===== src/rtl/add_pkg.sv =====
// Shared constants and elaboration-time helpers for the pipelined adder/subtractor.
// Slice width is derived from the top-level parameters through slice_w().
package add_pkg;

   localparam int DEF_WIDTH  = 16;
   localparam int DEF_STAGES = 4;

   function automatic bit params_ok(input int width, input int stages);
      return (width >= 1) && (stages >= 1) && (stages <= width) && ((width % stages) == 0);
   endfunction

   // Falls back to 1 so an illegal combination still elaborates far enough to hit the $error.
   function automatic int slice_w(input int width, input int stages);
      return params_ok(width, stages) ? (width / stages) : 1;
   endfunction

endpackage


===== src/rtl/add_pipe_n_fa_cell.sv =====
// One-bit full adder; the ripple element of every pipeline slice.
module fa_cell (
   input  logic a,
   input  logic b,
   input  logic cin,
   output logic s,
   output logic cout
);

   assign s    = a ^ b ^ cin;
   assign cout = (a & b) | (cin & (a ^ b));

endmodule


===== src/rtl/add_pipe_n.sv =====
// Skewed-pipeline N-bit adder/subtractor: one ripple slice per stage, carry registered
// between stages, the whole pipe advancing in lock-step under a single valid/ready stall.
module add_pipe_n
   import add_pkg::*;
#(
   parameter int WIDTH  = DEF_WIDTH,
   parameter int STAGES = DEF_STAGES
) (
   input  logic             clk,
   input  logic             rst_n,
   input  logic             in_valid,
   output logic             in_ready,
   input  logic [WIDTH-1:0] a,
   input  logic [WIDTH-1:0] b,
   input  logic             sub,
   input  logic             cin,
   output logic             out_valid,
   input  logic             out_ready,
   output logic [WIDTH-1:0] sum,
   output logic             cout,
   output logic             ovf
);

   localparam int S    = slice_w(WIDTH, STAGES);
   localparam int LAST = STAGES - 1;

   typedef struct packed {
      logic             valid;
      logic             sub;
      logic             carry;
      logic [WIDTH-1:0] a_rem;
      logic [WIDTH-1:0] b_rem;
      logic [WIDTH-1:0] sum_done;
   } stage_t;

   if (!params_ok(WIDTH, STAGES)) begin : gen_param_err
      $error("add_pipe_n: illegal WIDTH=%0d STAGES=%0d", WIDTH, STAGES);
   end

   stage_t stage_q [STAGES];
   stage_t stage_d [STAGES];
   stage_t in_rec;
   logic   ovf_q;
   logic   ovf_d;
   logic   adv;

   assign adv      = !stage_q[LAST].valid || out_ready;
   assign in_ready = adv;

   // Subtraction forces carry-in to 1; the B inversion happens per slice using the travelling sub flag.
   assign in_rec = '{valid: in_valid, sub: sub, carry: sub | cin,
                     a_rem: a, b_rem: b, sum_done: '0};

   for (genvar gi = 0; gi < STAGES; gi++) begin : gen_stage
      stage_t         src;
      stage_t         stage_nxt;
      logic [S-1:0]   op_a;
      logic [S-1:0]   op_b;
      logic [S-1:0]   s_slice;
      logic [S:0]     c;

      if (gi == 0) begin : gen_first
         assign src = in_rec;
      end else begin : gen_rest
         assign src = stage_q[gi-1];
      end

      assign op_a = src.a_rem[gi*S +: S];
      assign op_b = src.b_rem[gi*S +: S] ^ {S{src.sub}};
      assign c[0] = src.carry;

      for (genvar gj = 0; gj < S; gj++) begin : gen_bit
         fa_cell u_fa (
            .a    (op_a[gj]),
            .b    (op_b[gj]),
            .cin  (c[gj]),
            .s    (s_slice[gj]),
            .cout (c[gj+1])
         );
      end

      always_comb begin
         stage_nxt                      = src;
         stage_nxt.carry                = c[S];
         stage_nxt.sum_done[gi*S +: S]  = s_slice;
      end

      assign stage_d[gi] = stage_nxt;

      // Signed overflow: carry into the MSB differs from carry out of it.
      if (gi == LAST) begin : gen_ovf_tap
         assign ovf_d = c[S-1] ^ c[S];
      end
   end

   always_ff @(posedge clk or negedge rst_n) begin
      if (!rst_n) begin
         for (int k = 0; k < STAGES; k++) begin
            stage_q[k] <= '0;
         end
         ovf_q <= 1'b0;
      end else if (adv) begin
         for (int k = 0; k < STAGES; k++) begin
            stage_q[k] <= stage_d[k];
         end
         ovf_q <= ovf_d;
      end
   end

   assign out_valid = stage_q[LAST].valid;
   assign sum       = stage_q[LAST].sum_done;
   assign cout      = stage_q[LAST].carry;
   assign ovf       = ovf_q;

endmodule


===== config.mk =====
export PLATFORM = ihp-sg13g2
export DESIGN_NAME = add_pipe_n
export DESIGN_NICKNAME = d
export VERILOG_FILES = /design/src/rtl/add_pkg.sv /design/src/rtl/add_pipe_n_fa_cell.sv /design/src/rtl/add_pipe_n.sv
export SDC_FILE = /design/constraint.sdc
export NUM_CORES = 1
export LEC_CHECK = 0
export BUFFER_PORTS_ARGS = -buffer_cell sg13g2_buf_2
export CAP_MARGIN = 20
export CORE_UTILIZATION = 54
export CTS_BUF_LIST = sg13g2_buf_4
export DETAILED_ROUTE_END_ITERATION = 8
export PLACE_DENSITY = 0.78
export REMOVE_ABC_BUFFERS = 1
export SYNTH_ARGS = -nofsm -noshare
export SYNTH_HDL_FRONTEND = slang
export SYNTH_SLANG_ARGS = --single-unit

===== constraint.sdc =====
create_clock -name clk -period 1.2 [get_ports clk]
set_input_delay 0.24 -clock clk [delete_from_list [all_inputs] [get_ports clk]]
set_output_delay 0.24 -clock clk [all_outputs]
set_load 0.02 [all_outputs]

===== ihp-sg13g2_excerpts/config.mk =====
# From ihp-sg13g2/config.mk (excerpt)
# The design's config.mk overrides what is set with ?=.
export DONT_USE_CELLS += \
sg13g2_lgcp_1 \
sg13g2_sighold \
sg13g2_slgcp_1 \
sg13g2_dfrbp_2
export MIN_ROUTING_LAYER    ?= Metal2
export MAX_ROUTING_LAYER    ?= Metal5

===== ihp-sg13g2_excerpts/tech.lef =====
# From ihp-sg13g2/lef/sg13g2_tech.lef (excerpt)
LAYER Metal1
  TYPE ROUTING ;
  DIRECTION HORIZONTAL ;
  PITCH 0.42 ;
  WIDTH 0.16 ;
END Metal1
LAYER Metal2
  TYPE ROUTING ;
  DIRECTION VERTICAL ;
  PITCH 0.48 ;
  WIDTH 0.20 ;
END Metal2
LAYER Metal3
  TYPE ROUTING ;
  DIRECTION HORIZONTAL ;
  PITCH 0.42 ;
  WIDTH 0.20 ;
END Metal3
LAYER Metal4
  TYPE ROUTING ;
  DIRECTION VERTICAL ;
  PITCH 0.48 ;
  WIDTH 0.20 ;
END Metal4
LAYER Metal5
  TYPE ROUTING ;
  DIRECTION HORIZONTAL ;
  PITCH 0.42 ;
  WIDTH 0.20 ;
END Metal5
# From ihp-sg13g2/lef/sg13g2_stdcell.lef (excerpt)
SITE CoreSite
  CLASS CORE ;
  SIZE 0.48 BY 3.78 ;
END CoreSite

===== ihp-sg13g2_excerpts/setRC.tcl =====
# From ihp-sg13g2/setRC.tcl (excerpt)
# Resistance in kohm and capacitance in pF, per um of wire. Final timing uses extracted values instead.
set_layer_rc -layer Metal2 -resistance 2.53519E-03 -capacitance 1.69121E-04
set_layer_rc -layer Metal3 -resistance 1.54329E-03 -capacitance 1.82832E-04
set_layer_rc -layer Metal4 -resistance 6.31424E-04 -capacitance 1.66454E-04
set_layer_rc -layer Metal5 -resistance 6.84051E-04 -capacitance 8.57431E-05
set_wire_rc -signal -resistance 2.07259E-03 -capacitance 1.73072E-04
set_wire_rc -clock -resistance 2.48603E-03 -capacitance 1.44812E-04

===== ihp-sg13g2_excerpts/cells.lib =====
/* Excerpt of the cell library that the flow read, with its values unchanged. It holds, for a
   selection of cell families, the type with the most total area after synthesis of run 1. Some
   cells of the worst setup path after synthesis of run 1 are included. Delay tables are given for
   some arcs of that path, cut to the rows and columns near its slews and loads. Where several
   tables fit an arc's edges, the slowest sets its delay; tables that set no delay on this path are
   left out. The other tables are samples, cut to their first index points. Other cells, attributes
   and tables are omitted. */
/* ihp-sg13g2/lib/sg13g2_stdcell_typ_1p20V_25C.lib */
library (sg13g2_stdcell_typ_1p20V_25C) {
  delay_model : table_lookup;
  capacitive_load_unit (1,pf);
  leakage_power_unit : "1pW";
  time_unit : "1ns";
  voltage_unit : "1V";
  nom_temperature : 25;
  nom_voltage : 1.2;
  operating_conditions (sg13g2_stdcell_typ_1p20V_25C) {
    process : 1;
    temperature : 25;
    voltage : 1.2;
  }
  lu_table_template (TIMING_DELAY_7x7ds1) {
    variable_1 : input_net_transition;
    variable_2 : total_output_net_capacitance;
  }
  power_lut_template (passive_POWER_7x1ds1) {
    variable_1 : input_transition_time;
  }
  cell (sg13g2_a221oi_1) {
    area : 14.5152;
    pin (Y) {
      direction : "output";
      function : "!((A1*A2)+(B1*B2)+C1)";
      max_capacitance : 0.3;
      timing () {
        related_pin : "A2";
        timing_sense : negative_unate;
        timing_type : combinational;
        when : "(A1 * B1 * !B2 * !C1)";
        cell_rise (TIMING_DELAY_7x7ds1) {
          index_1 ("0.0186, 0.0966");
          index_2 ("0.001, 0.0234");
          values ( \
            "0.118621, 0.318279", \
            "0.148888, 0.349803" \
          );
        }
      }
      timing () {
        related_pin : "A2";
        timing_sense : negative_unate;
        timing_type : combinational;
        when : "(A1 * !B1 * !B2 * !C1)";
        cell_fall (TIMING_DELAY_7x7ds1) {
          index_1 ("0.0186, 0.0966");
          index_2 ("0.001, 0.0234");
          values ( \
            "0.0552026, 0.155315", \
            "0.0883934, 0.192661" \
          );
        }
      }
    }
    pin (A1) {
      direction : "input";
      capacitance : 0.00296655;
    }
    pin (A2) {
      direction : "input";
      capacitance : 0.00300247;
    }
    pin (B1) {
      direction : "input";
      capacitance : 0.00292453;
    }
    pin (B2) {
      direction : "input";
      capacitance : 0.00302059;
    }
    pin (C1) {
      direction : "input";
      capacitance : 0.0028559;
    }
  }
  cell (sg13g2_buf_2) {
    area : 9.072;
    pin (X) {
      direction : "output";
      function : "A";
      max_capacitance : 0.6;
      timing () {
        related_pin : "A";
        timing_sense : positive_unate;
        timing_type : combinational;
        cell_rise (TIMING_DELAY_7x7ds1) {
          index_1 ("0.0186, 0.0966, 0.174");
          index_2 ("0.001, 0.0468");
          values ( \
            "0.0560683, 0.126202", \
            "0.0935084, 0.164723", \
            "0.117733, 0.190429" \
          );
        }
      }
    }
    pin (A) {
      direction : "input";
      capacitance : 0.00261926;
    }
  }
  cell (sg13g2_buf_4) {
    area : 14.5152;
    pin (X) {
      direction : "output";
      function : "A";
      max_capacitance : 1.2;
      timing () {
        related_pin : "A";
        timing_sense : positive_unate;
        timing_type : combinational;
        cell_rise (TIMING_DELAY_7x7ds1) {
          index_1 ("0.0186, 0.0966, 0.174");
          index_2 ("0.001, 0.0936");
          values ( \
            "0.0708627, 0.146472", \
            "0.112562, 0.189354", \
            "0.142069, 0.221334" \
          );
        }
      }
    }
    pin (A) {
      direction : "input";
      capacitance : 0.00370215;
    }
  }
  cell (sg13g2_dfrbpq_1) {
    area : 48.9888;
    cell_leakage_power : 510.516;
    pin (Q) {
      direction : "output";
      function : "IQ";
      max_capacitance : 0.3;
    }
    pin (CLK) {
      direction : "input";
      capacitance : 0.00276968;
      internal_power () {
        rise_power (passive_POWER_7x1ds1) {
          index_1 ("0.0186, 0.0966");
          values ( \
            "0.0110468, 0.0106605" \
          );
        }
      }
    }
    pin (D) {
      direction : "input";
      capacitance : 0.00141962;
    }
    pin (RESET_B) {
      direction : "input";
      capacitance : 0.00508666;
    }
    ff (IQ,IQN) {
      clear : "RESET_B'";
      clocked_on : "CLK";
      next_state : "D";
    }
  }
  cell (sg13g2_mux2_1) {
    area : 18.144;
    cell_leakage_power : 246.339;
    pin (X) {
      direction : "output";
      function : "(!S*A0)+(S*A1)";
      max_capacitance : 0.3;
      timing () {
        related_pin : "A1";
        timing_sense : positive_unate;
        timing_type : combinational;
        cell_rise (TIMING_DELAY_7x7ds1) {
          index_1 ("0.0966, 0.174");
          index_2 ("0.001, 0.0234");
          values ( \
            "0.10688, 0.181721", \
            "0.128941, 0.206308" \
          );
        }
      }
    }
    pin (A0) {
      direction : "input";
      capacitance : 0.00278055;
    }
    pin (A1) {
      direction : "input";
      capacitance : 0.00288461;
    }
    pin (S) {
      direction : "input";
      capacitance : 0.00505031;
    }
  }
  cell (sg13g2_nor2_1) {
    area : 7.2576;
    cell_leakage_power : 82.9235;
    pin (Y) {
      direction : "output";
      function : "!(A+B)";
      max_capacitance : 0.3;
    }
    pin (A) {
      direction : "input";
      capacitance : 0.00304068;
    }
    pin (B) {
      direction : "input";
      capacitance : 0.00291906;
    }
  }
  cell (sg13g2_o21ai_1) {
    area : 9.072;
    cell_leakage_power : 126.64;
    pin (Y) {
      direction : "output";
      function : "!((A1+A2)*B1)";
      max_capacitance : 0.3;
      timing () {
        related_pin : "A2";
        timing_sense : negative_unate;
        timing_type : combinational;
        cell_fall (TIMING_DELAY_7x7ds1) {
          index_1 ("0.0186, 0.0966, 0.174");
          index_2 ("0.001, 0.0234");
          values ( \
            "0.0393224, 0.133673", \
            "0.0625656, 0.168741", \
            "0.0752713, 0.197652" \
          );
        }
      }
    }
    pin (A1) {
      direction : "input";
      capacitance : 0.00337155;
    }
    pin (A2) {
      direction : "input";
      capacitance : 0.0033406;
    }
    pin (B1) {
      direction : "input";
      capacitance : 0.00320963;
    }
  }
  cell (sg13g2_xnor2_1) {
    area : 14.5152;
    cell_leakage_power : 194.767;
    pin (Y) {
      direction : "output";
      function : "!(A^B)";
      max_capacitance : 0.3;
    }
    pin (A) {
      direction : "input";
      capacitance : 0.00562179;
    }
    pin (B) {
      direction : "input";
      capacitance : 0.00508831;
    }
  }
}

* Word level (Yosys, flattened, before mapping)
Index checks and enable logic that the tools add are counted.
Widths: inputs -> output; s select.
** Word-level totals
- Register bits :: 148
- Bits in latches :: 0
- Memory bits (writable) :: 0
- Memory bits (read-only) :: 0
- Input port bits :: 38
- Output and inout bits :: 20
- Logic and storage cells :: 110
- Memories :: 0
** Operators by class
- Add/subtract/negate cells :: 0
- Multiply operators :: 0
- Divide/modulo/power cells :: 0
- $lt $le $gt $ge :: 0
- Equal/unequal tests :: 0
- Shifts and indexed selects :: 0
- Multiplexer cells :: 0
- Bitwise gates (word level) :: 86
- Reduce and logical (&&, ||, !) cells :: 2
** Operators with widths (count)
- $xor 1x1->1 :: 33
- $and 1x1->1 :: 32
- $or 1x1->1 :: 17
- $xor 4x4->4 :: 4
- $logic_not 1->1 :: 1
- $logic_or 1x1->1 :: 1

* Depth between registers and ports, before layout
Gate-level depths: netlist of run 1.
- Depth after elaboration :: 11
- Depth in mapped cells :: 8
- Gate-level depth less buffers :: 6

* By module
A second synthesis of run 1 with hierarchy kept.
** Unflattened totals
- Cells, all modules :: 313
- Area, all modules :: 8306.3 µm²
** By module, submodules not included
- add_pipe_n :: times used 1, cells each 233, area an instance 7464.4 µm², sequential area each 4898.9 µm²
- fa_cell :: times used 16, cells each 5, area an instance 52.6 µm², sequential area each 0.0 µm²

* Least setup slack after synthesis of run 1
No wires, ideal clock.
- Kind :: input to register
- Start :: input port b[0]
- End :: register stage_q (netlist bit gen_stage[1].c[0])
- Setup time :: 0.119 ns
- Data arrival time :: 1.097 ns
- Path slack :: -0.016 ns
- Stages :: 8
- Buffers on the path :: 2
- Cells stage by stage :: buf_4 -> a221oi_1 -> a21o_1 -> a221oi_1 -> buf_2 -> o21ai_1 -> a221oi_1 -> mux2_1
** Between the ends
- Longest elaborated chain between the ends :: 10
- Elaborated cells on any way between the ends :: 11
- Those cells by class :: 11 x bitwise
** Ends and longest elaborated chain
- start, declared :: RTL line add_pipe_n.sv:14 : input logic [WIDTH-1:0] b,
- $xor 4x4->4 * :: RTL line add_pipe_n.sv:69 : assign op_b = src.b_rem[gi*S +: S] ^ {S{src.sub}};
- $xor 1x1->1 :: RTL line add_pipe_n_fa_cell.sv:11 : assign cout = (a & b) | (cin & (a ^ b));
- $and 1x1->1 :: RTL line add_pipe_n_fa_cell.sv:11
- $or 1x1->1 * :: RTL line add_pipe_n_fa_cell.sv:11
- $and 1x1->1 * :: RTL line add_pipe_n_fa_cell.sv:11
- $or 1x1->1 * :: RTL line add_pipe_n_fa_cell.sv:11
- $and 1x1->1 * :: RTL line add_pipe_n_fa_cell.sv:11
- $or 1x1->1 * :: RTL line add_pipe_n_fa_cell.sv:11
- $and 1x1->1 * :: RTL line add_pipe_n_fa_cell.sv:11
- $or 1x1->1 * :: RTL line add_pipe_n_fa_cell.sv:11
- end signal, assigned by index :: RTL line add_pipe_n.sv:104 : stage_q[k] <= stage_d[k];
- end, declared :: RTL line add_pipe_n.sv:40 : stage_t stage_q [STAGES];
Mark *: on every way between the ends. The rest lies on a longest branch, timed or not.
A chain may end at the register's enable or synchronous reset.

* Final worst setup path of run 1
- Start :: register stage_q (netlist bit gen_stage[3].src[49])
- End :: register stage_q (netlist bit sum[15])
** Between the ends
- Longest elaborated chain between the ends :: 9
- Elaborated cells on any way between the ends :: 15
- Those cells by class :: 15 x bitwise
** Ends and longest elaborated chain
- $xor 4x4->4 * :: RTL line add_pipe_n.sv:69
- $xor 1x1->1 :: RTL line add_pipe_n_fa_cell.sv:11
- $and 1x1->1 :: RTL line add_pipe_n_fa_cell.sv:11
- $or 1x1->1 :: RTL line add_pipe_n_fa_cell.sv:11
- $and 1x1->1 :: RTL line add_pipe_n_fa_cell.sv:11
- $or 1x1->1 :: RTL line add_pipe_n_fa_cell.sv:11
- $and 1x1->1 :: RTL line add_pipe_n_fa_cell.sv:11
- $or 1x1->1 :: RTL line add_pipe_n_fa_cell.sv:11
- $xor 1x1->1 * :: RTL line add_pipe_n_fa_cell.sv:10 : assign s = a ^ b ^ cin;
Marked as above.

* The excerpt's cells in the synthesized netlist of run 1
** Cells by type
- dfrbpq_1 :: count 100, area of all instances 4898.9 µm²
- mux2_1 :: count 70, area of all instances 1270.1 µm²
- xnor2_1 :: count 32, area of all instances 464.5 µm²
- o21ai_1 :: count 27, area of all instances 244.9 µm²
- nor2_1 :: count 31, area of all instances 225.0 µm²
- a221oi_1 :: count 11, area of all instances 159.7 µm²
- buf_2 :: count 8, area of all instances 72.6 µm²
- buf_4 :: count 1, area of all instances 14.5 µm²
- other types (24) :: count 167, area of all instances 1623.7 µm²
- total :: count 447, area of all instances 8973.8 µm²

* Slew, load and delay along the worst setup path after synthesis of run 1
No wires, ideal clock.
** Start of the path
- Kind :: input to register
- Arrival at the input port :: 0.2400 ns
** Arc by arc
- buf_4 :: arc A->X, edges rise->rise, slew at the input 0.0000 ns, output load 0.0207 pF, cell delay 0.0769 ns, arrival at the output 0.3169 ns
- a221oi_1 :: arc A2->Y, edges rise->fall, slew at the input 0.0371 ns, output load 0.0026 pF, cell delay 0.0702 ns, arrival at the output 0.3871 ns
- a21o_1 :: arc B1->X, edges fall->fall, slew at the input 0.0641 ns, output load 0.0030 pF, cell delay 0.1147 ns, arrival at the output 0.5018 ns
- a221oi_1 :: arc A2->Y, edges fall->rise, slew at the input 0.0280 ns, output load 0.0027 pF, cell delay 0.1371 ns, arrival at the output 0.6389 ns
- buf_2 :: arc A->X, edges rise->rise, slew at the input 0.1054 ns, output load 0.0272 pF, cell delay 0.1372 ns, arrival at the output 0.7761 ns
- o21ai_1 :: arc A2->Y, edges rise->fall, slew at the input 0.0681 ns, output load 0.0030 pF, cell delay 0.0630 ns, arrival at the output 0.8390 ns
- a221oi_1 :: arc A2->Y, edges fall->rise, slew at the input 0.0465 ns, output load 0.0029 pF, cell delay 0.1467 ns, arrival at the output 0.9857 ns
- mux2_1 :: arc A1->X, edges rise->rise, slew at the input 0.1078 ns, output load 0.0014 pF, cell delay 0.1114 ns, arrival at the output 1.0971 ns
** At the end point
- Data arrival time :: 1.0971 ns
- Required time :: 1.0811 ns
- Path slack :: -0.0160 ns

==> results.json, run 1 <==
{
  "netlist.area_leader.share": 0.546,
  "power.density_nw_per_um2": 1220,
  "peakVddDrop_v": 0.0123,
  "drv_fanout": 1,
  "h-tree-depth": 4,
  "ant_nets": 0,
  "synthCells": 447,
  "status": "finished, violations left",
  "route.metal3.wl_mm": 5.80,
  "rsz0062_at_grt": "true",
  "dp_worst_setup_slack_ns": -0.0885,
  "hold_violations": 0,
  "ys_ff_latch": 100,
  "cts-hold-fix-buffers": 0,
  "drtPass1Iterations": 4,
  "die_area_um2": 26900,
  "fin_skew_ns": 0.00766,
  "clock_path_buffers": 2,
  "leakagePower_nw": 434,
  "n_antenna_cell": 0,
  "slew_violations": 0,
  "clock-root-buffer": "buf_4",
  "total_power_mw": 12.5,
  "cp_cell_sequence": "or3_1 -> and4_1 -> and2_1 -> o21ai_1 -> buf_1 -> a221oi_1 -> nor3_2",
  "wl_metal2_mm": 7.55,
  "setup_tns_ns": 0,
  "synth_cell_types": 32,
  "crit_family": "simple AND/OR/NAND/NOR gates",
  "drt-total-wl_mm": 13.5,
  "holdWs_ns": 0.113,
  "min_period_ns": 1.19,
  "synthTopCellsByArea": "dfrbpq_1 55%, mux2_1 14%, xnor2_1 5.2%, o21ai_1 2.7%, nor2_1 2.5%",
  "place_area_um2": 9700,
  "synth_area_leader_cell": "dfrbpq_1",
  "clkTransAtPathRegs_ns": 0.05,
  "failed_checks": "max-fanout violations",
  "area_growth_pct": 13.9,
  "wl_metal4_um": 199,
  "global_route.overflow_total": 0,
  "cp_max_fo": 7,
  "layout_commonest_cell": "dfrbpq_1",
  "finalSetupViolations": 0,
  "hp-class": "input pin to flip-flop",
  "track_usage": 0.0697,
  "tritoncts": "done",
  "syn_avg_cell_area_um2": 20.1,
  "grt_pass1_wl_mm": 21.7,
  "required_ns": 1.38,
  "die_x_um": 164,
  "worstSetupPathType": "flip-flop to flip-flop",
  "design_area_um2": 10200,
  "finalCritPeriodShare": 0.990,
  "slew_headroom": 0.910,
  "drc_errors": 0,
  "crit_path_max_incr_delay_ns": 0.25,
  "yosysWarnings": 1,
  "nWellTaps": 0,
  "final_net_count": 596,
  "critPathLaunch": "gen_stage[3].src[49]",
  "initial_utilization": 0.559,
  "crit_slowest_cell": "dfrbpq_1",
  "portBuffers": 57,
  "syn_area_um2": 8970,
  "drive_above_1_share": 0.229,
  "startpoint_type": "flip-flop",
  "min_from": "a[6]",
  "grt_pass1_vias": 3564,
  "crit_buf_inv": 1,
  "max_cap_viol_count": 0,
  "die_h_um": 164,
  "worst_slack_ns": 0.0126,
  "worst_pin_slew_ns": 0.225,
  "worstSetupEndpointType": "flip-flop",
  "clk_latency_ns": 0.29,
  "final_cell_mix": "93 x dfrbpq_1, 84 x buf_2, 70 x mux2_1, 33 x buf_1, 32 x xnor2_1",
  "design.core.area_um2": 16000,
  "fmax_mhz": 842,
  "drt_iter0_drc": 179,
  "n_fill_cell": 768,
  "yosysSeqAreaShare": 0.546,
  "r2r-start": "gen_stage[3].src[49]",
  "via_count": 3447,
  "wl_per_cell_um": 23.8,
  "clkSinkCount": 100,
  "via_per_inst": 6.07,
  "cp.arrival_ns": 1.37,
  "pin_count": 58,
  "hpwl_mm": 10.3,
  "grt_max_degree": 17,
  "gp_congestion": 0.521,
  "grt_antenna_before_repair": 0,
  "rows": 33,
  "numCtsBuffers": 17
}
-- area by class of cell --
cell class                      instances  area (µm²)  share of cell area
Sequential cell                       100        4910               0.480
Timing Repair Buffer                  132        1320               0.129
Multi-Input combinational cell        290        3570               0.349
Clock inverter                         12        65.3             0.00639
Clock buffer                           17         247              0.0241
Inverter                               17         105              0.0103
-- kinds of logic (layout without fill, tap and decap cells) --
logic type      count (synthesis)  after routing  synth area share
mux                            71             71             0.144
simple gates                  109            109             0.107
flops                         100            100             0.546
buf+inv                        57            178            0.0572
xor+xnor                       41             41            0.0663
compound gates                 69             69            0.0802
-- what timing repair did --
action                     CTS  global route
pin swaps                    3            10
setup endpoints to repair   18             9
setup buffers                4             8
gates resized for setup      8            16
-- worst paths after layout --
kind / endpoint / slack [ns] / depth (start not counted)
min: gen_stage[1].op_a[2] / 0.11 / 3
min in group asynchronous: ovf / 0.21 / 1
max in group asynchronous: gen_stage[1].src[31] / 0.62 / 3
min reg2reg: gen_stage[3].src[7] / 0.29 / 2
max reg2reg: sum[15] / 0.01 / 7
max: sum[15] / 0.01 / 7
-- per-stage QoR --
step / std cells / utilization
3_5_place_dp: 527 / 0.604
3_3_place_gp: 527 / 0.604
2_1_floorplan: 407 / -
4_1_cts: 560 / 0.629
5_1_grt: 568 / 0.637
6_report: 568 / 0.637
-- cell usage after synthesis, drive strengths merged --
cell type / instances
nand2b: 5
or2: 1
dfrbpq: 100
mux2: 71
nor2b: 2
buf: 40
xor2: 9
a22oi: 5
a221oi: 11
and2: 9
a21o: 7
nor4: 4
a21oi: 19
nand4: 5
inv: 17
nand2: 26
nor3: 14
and4: 5
nand3b: 2
nand3: 3
nor2: 31
xnor2: 32
or3: 2
o21ai: 27
-- sequential cells by signal (all words and copies together), names as in the netlist --
signal / count
gen_stage.op_a: 12
cout: 1
gen_stage.src: 66
ovf: 1
sum: 16
out_valid: 1
gen_stage.c: 3
-- worst reg2reg max path: stages (launching register included) --
cell and delay (ns):
dfrbpq_1 0.25, or3_1 0.12, and4_1 0.17, and2_1 0.11, o21ai_1 0.10, buf_1 0.11
a221oi_1 0.17, nor3_2 0.06
-- per-layer routing --
| layer | vias to the layer above | GRT usage | share of wire |
|---|---|---|---|
| Metal3 | 52 | 0.109 | 0.43 |
| Metal1 | 1853 | - | - |
| Metal5 | - | 0 | 0 |
| Metal4 | 0 | 0 | 0.015 |
| Metal2 | 1542 | 0.177 | 0.56 |
-- report_power, final --
part / switching [mW] / internal (mW)
Combinational: 1.86 / 2.25
Clock: 0.712 / 0.548
Sequential: 0.656 / 6.45
Total: 3.23 / 9.24
Power figures use the tool's default switching activity.
==> inputs of run 2 (changes only) <==
- GPL_TIMING_DRIVEN: default -> 0
==> run 2 against run 1 <==
Compared with the run above: the run ends with max-fanout violations, negative setup slack unresolved; clock-buffer cell count did not move; maximum frequency fell by 4.5%; sequential share of layout area fell by 0.46 points; global-route usage rose by 0.38 points; sequential power barely moved; first-iteration DRC count rose by 40%; register-to-register slack got worse by 0.06 ns; worst hold slack got worse by 0.014 ns; largest power group unchanged; critical endpoint unchanged; die area did not move; non-clock buffer count rose by 2; clock skew fell by 0.0023 ns; routed wire length rose by 5.5%.
==> results.json, run 2 (synthesis results as in run 1) <==
{
  "status": "finished, violations left",
  "failed_checks": "max-fanout violations, negative setup slack",
  "clkTransAtPathRegs_ns": 0.05,
  "die_x_um": 164,
  "worst_pin_slew_ns": 0.243,
  "die_area_um2": 26900,
  "clkSinkCount": 100,
  "ff2ff_setup_slack_ns": -0.04,
  "design.core.area_um2": 16000,
  "hp-class": "input pin to flip-flop",
  "endpoint": "sum[15]",
  "critPathLaunch": "gen_stage[3].src[28]",
  "min_period_ns": 1.24,
  "peakVddDrop_v": 0.0157,
  "n_fill_cell": 765,
  "drive_above_1_share": 0.202,
  "finalCritPeriodShare": 1.04,
  "via_count": 3492,
  "via_per_inst": 6.13,
  "clk_latency_ns": 0.29,
  "fin_skew_ns": 0.00533,
  "grt_max_degree": 17,
  "grt_pass1_vias": 3578,
  "worstSetupEndpointType": "flip-flop",
  "cp_max_fo": 8,
  "worst_slack_ns": -0.0439,
  "wl_per_cell_um": 25.1,
  "gp_congestion": 0.530,
  "cp.arrival_ns": 1.42,
  "h-tree-depth": 4,
  "r2r_end": "sum[15]",
  "area_growth_pct": 15.1,
  "r2r-start": "gen_stage[3].src[28]",
  "die_h_um": 164,
  "drv_fanout": 1,
  "required_ns": 1.38,
  "final_net_count": 598,
  "hold_violations": 0,
  "leakagePower_nw": 432,
  "slew_headroom": 0.903,
  "n_antenna_cell": 0,
  "tritoncts": "done",
  "final_cell_mix": "91 x dfrbpq_1, 70 x mux2_1, 66 x buf_2, 53 x buf_1, 32 x xnor2_1",
  "track_usage": 0.0735,
  "cts-hold-fix-buffers": 0,
  "rows": 33,
  "drt-total-wl_mm": 14.3,
  "drt_iter0_drc": 250,
  "startpoint_type": "flip-flop",
  "largest_register_ffs": 66,
  "grt_antenna_before_repair": 0,
  "clock-root-buffer": "buf_4",
  "ant_nets": 0,
  "ff2ff_path_depth": 7,
  "slew_violations": 0,
  "dp_worst_setup_slack_ns": -0.636,
  "initial_utilization": 0.559,
  "power.density_nw_per_um2": 1220,
  "global_route.overflow_total": 0,
  "numCtsBuffers": 17,
  "hpwl_mm": 10.5,
  "setup_tns_ns": -0.0844,
  "holdWs_ns": 0.0993,
  "worstSetupPathType": "flip-flop to flip-flop",
  "grt_pass1_wl_mm": 22.8,
  "nWellTaps": 0,
  "clock_path_buffers": 2,
  "max_cap_viol_count": 0,
  "drc_errors": 0,
  "rsz0062_at_grt": "true",
  "finalSetupViolations": 4,
  "drtPass1Iterations": 4,
  "portBuffers": 57,
  "fmax_mhz": 804,
  "total_power_mw": 12.6,
  "pin_count": 58,
  "layout_commonest_cell": "dfrbpq_1"
}
## run 2: how the worst min path moves through the flow
stage | depth (start not counted) | slack [ns] | startpoint | to
2_1_floorplan | 2 | 0.26 | gen_stage[2].src[4] | gen_stage[2].src[4]
3_3_place_gp | 2 | 0.27 | sum[12] | sum[12]
3_5_place_dp | 2 | 0.28 | gen_stage[1].src[0] | gen_stage[1].src[0]
4_1_cts | 3 | 0.09 | b[4] | gen_stage[1].src[20]
5_1_grt | 3 | 0.06 | b[4] | gen_stage[1].src[20]
6_report | 3 | 0.1 | b[4] | gen_stage[1].src[20]
## run 2: worst max-delay path: stages (launching register included)
cell and delay [ns]:
dfrbpq_1 0.28, a21o_1 0.16, a22oi_1 0.07, a22oi_1 0.15
a221oi_1 0.12, buf_2 0.12, a221oi_1 0.16, nor3_2 0.08
## run 2: layout make-up
class,count,area (µm²),share of cell area
Clock buffer,17,247,0.0239
Clock inverter,12,65.3,0.00632
Inverter,17,123,0.0119
Multi-Input combinational cell,290,3570,0.346
Sequential cell,100,4920,0.476
Timing Repair Buffer,134,1410,0.136
## run 2: per-stage QoR
step                cell area [µm²]  cells   util
finish                        10300    570  0.644
global route                  10300    570  0.644
CTS                           10100    550  0.627
detailed placement             9430    513  0.587
global placement               9070    464  0.565
floorplan                      8550    407      -
## run 2: report_power, final
part           internal [mW]  switching (mW)
Clock                  0.549           0.734
Sequential              6.45           0.649
Combinational           2.36            1.88
Total                   9.36            3.27
## run 2: layer usage
layer	track usage	vias up	wire, µm
Metal5	0	-	0
Metal1	-	1859	-
Metal3	0.108	58	5770
Metal4	0.000851	0	244
Metal2	0.195	1575	8270
## run 2: timing repair
action | CTS | global route
setup endpoints to repair | 66 | 47
pin swaps | 6 | 9
gates resized for setup | 42 | 22
setup buffers | 9 | 21
==> inputs of run 3 (changes only) <==
==> constraint.sdc (replaced) <==
create_clock -name clk -period 1.2 [get_ports clk]
set_input_delay 0.24 -clock clk [delete_from_list [all_inputs] [get_ports clk]]
set_output_delay 0.24 -clock clk [all_outputs]
set_load 0.005 [all_outputs]
==> run 3 against run 2 <==
Compared with the run above: the run still ends with max-fanout violations, negative setup slack unresolved; flip-flop and latch count stayed put; setup slack worse by 0.0017 ns; core utilization is 0.14 points lower; first-iteration DRC count is 15% higher; clock-buffer cell count stayed put; non-clock buffer count stayed put; final area is 0.21% lower; routed wire length is 0.11% higher; maximum frequency is 0.14% lower; register-to-register slack hardly changed; critical endpoint unchanged; highest routed layer unchanged.
==> results.json, run 3 (synthesis results as in run 1) <==
{
  "status": "finished, violations left",
  "failed_checks": "max-fanout violations, negative setup slack",
  "grt_max_degree": 17,
  "register_area_um2": 4920,
  "r2r_end": "sum[15]",
  "finalSetupViolations": 4,
  "min_period_ns": 1.25,
  "hpwl_mm": 10.5,
  "crit_slowest_cell": "dfrbpq_1",
  "clkSinkCount": 100,
  "via_count": 3479,
  "drc_errors": 0,
  "clock_path_buffers": 2,
  "setup_tns_ns": -0.0914,
  "ff2ff_path_depth": 7,
  "clkTransAtPathRegs_ns": 0.05,
  "max_cap_viol_count": 0,
  "die_h_um": 164,
  "finalCritPeriodShare": 1.04,
  "drtPass1Iterations": 4,
  "clock-root-buffer": "buf_4",
  "multiInputGateArea_um2": 3570,
  "grt_pass1_vias": 3579,
  "ant_nets": 0,
  "drv_fanout": 1,
  "initial_utilization": 0.559,
  "worstSetupEndpointType": "flip-flop",
  "holdWs_ns": 0.0994,
  "cp_cell_sequence": "a21o_1 -> a22oi_1 -> a22oi_1 -> a221oi_1 -> buf_2 -> a221oi_1 -> nor3_2",
  "required_ns": 1.38,
  "worst_slack_ns": -0.0456,
  "track_usage": 0.0736,
  "global_route.overflow_total": 0,
  "drive_above_1_share": 0.202,
  "drt_iter0_drc": 287,
  "drt-total-wl_mm": 14.3,
  "slew_violations": 0,
  "clk_latency_ns": 0.29,
  "peakVddDrop_v": 0.0157,
  "place_area_um2": 9430,
  "die_area_um2": 26900,
  "design_area_um2": 10300,
  "r2r-start": "gen_stage[3].src[28]",
  "power.density_nw_per_um2": 1210,
  "fmax_mhz": 803,
  "portBuffers": 57,
  "wl_per_cell_um": 25.1,
  "fin_skew_ns": 0.00533,
  "n_fill_cell": 768,
  "area_growth_pct": 14.9,
  "rsz0062_at_grt": "true",
  "final_net_count": 598,
  "grt_antenna_before_repair": 0,
  "leakagePower_nw": 432,
  "rows": 33,
  "min_from": "b[4]",
  "largest_register_ffs": 66,
  "total_power_mw": 12.4,
  "worst_pin_slew_ns": 0.243,
  "gp_congestion": 0.530,
  "layout_commonest_cell": "dfrbpq_1",
  "ff2ff_setup_slack_ns": -0.05,
  "cp_max_fo": 8,
  "design.core.area_um2": 16000,
  "die_x_um": 164,
  "nWellTaps": 0,
  "cp.arrival_ns": 1.42,
  "n_antenna_cell": 0,
  "pin_count": 58,
  "cts-hold-fix-buffers": 0,
  "worstSetupPathType": "flip-flop to flip-flop",
  "numCtsBuffers": 17,
  "whs_path_depth": 3,
  "grt_pass1_wl_mm": 22.8,
  "h-tree-depth": 4,
  "crit_path_max_incr_delay_ns": 0.28,
  "hp-class": "input pin to flip-flop",
  "via_per_inst": 6.10,
  "tritoncts": "done",
  "final_cell_mix": "91 x dfrbpq_1, 70 x mux2_1, 66 x buf_2, 53 x buf_1, 32 x xnor2_1",
  "slew_headroom": 0.903,
  "hold_violations": 0,
  "hold-path-endpoint": "gen_stage[1].src[20]",
  "startpoint_type": "flip-flop"
}
==> run 3: changes by cell type in the layout (fill, tap and decap cells not counted) <==
cell / change
buf_16: -1
buf_8: +1
==> run 3: worst max-delay path by stage <==
stage	from	endpoint	depth (start not counted)
after floorplan	out_ready	gen_stage[1].src[3]	6
after global placement	out_ready	gen_stage[1].src[3]	7
after detailed placement	out_ready	gen_stage[1].src[3]	11
after CTS	out_valid	gen_stage[3].src[11]	7
after global routing	gen_stage[3].src[28]	cout	7
final	gen_stage[3].src[28]	sum[15]	7
==> run 3: cell type report <==
cell class                      count  area share
Sequential cell                   100       0.477
Clock buffer                       17      0.0239
Timing Repair Buffer              134       0.135
Inverter                           17      0.0120
Clock inverter                     12     0.00634
Multi-Input combinational cell    290       0.346
==> run 3: timing repair <==
item / CTS / global route
pin swaps: 8 / 9
cloned: 0 / 0
endpoints found under the setup margin: 66 / 47
resized for setup: 41 / 22
setup buffers: 9 / 21
endpoints found under the hold margin: 0 / 0
==> run 3: critical path: cells and delay by family (launching register included) <==
kind | cells | cell delay (ns)
DFF | 1 | 0.28
buffers and inverters | 1 | 0.12
AOI/OAI and AO/OA | 5 | 0.66
and+or+nand+nor | 1 | 0.08
==> run 3: routing by layer <==
layer,GRT usage,up-vias,part of all wire,wire [µm]
Metal2,0.195,1566,0.58,8310
Metal3,0.108,54,0.40,5770
Metal1,-,1859,-,-
Metal5,0,-,0,0
Metal4,0.000851,0,0.015,211
==> run 3: per-stage QoR <==
stage,util,setup slack (ns),cells
3_5_place_dp,0.587,-0.636,513
6_report,0.642,-0.0456,570
5_1_grt,0.642,-0.139,570
3_3_place_gp,0.565,-5.88,464
2_1_floorplan,-,-3.94,407
4_1_cts,0.626,-0.115,550
==> run 3: where the power goes <==
group	switching [mW]	internal (mW)
Sequential	0.648	6.45
Combinational	1.71	2.34
Clock	0.734	0.549
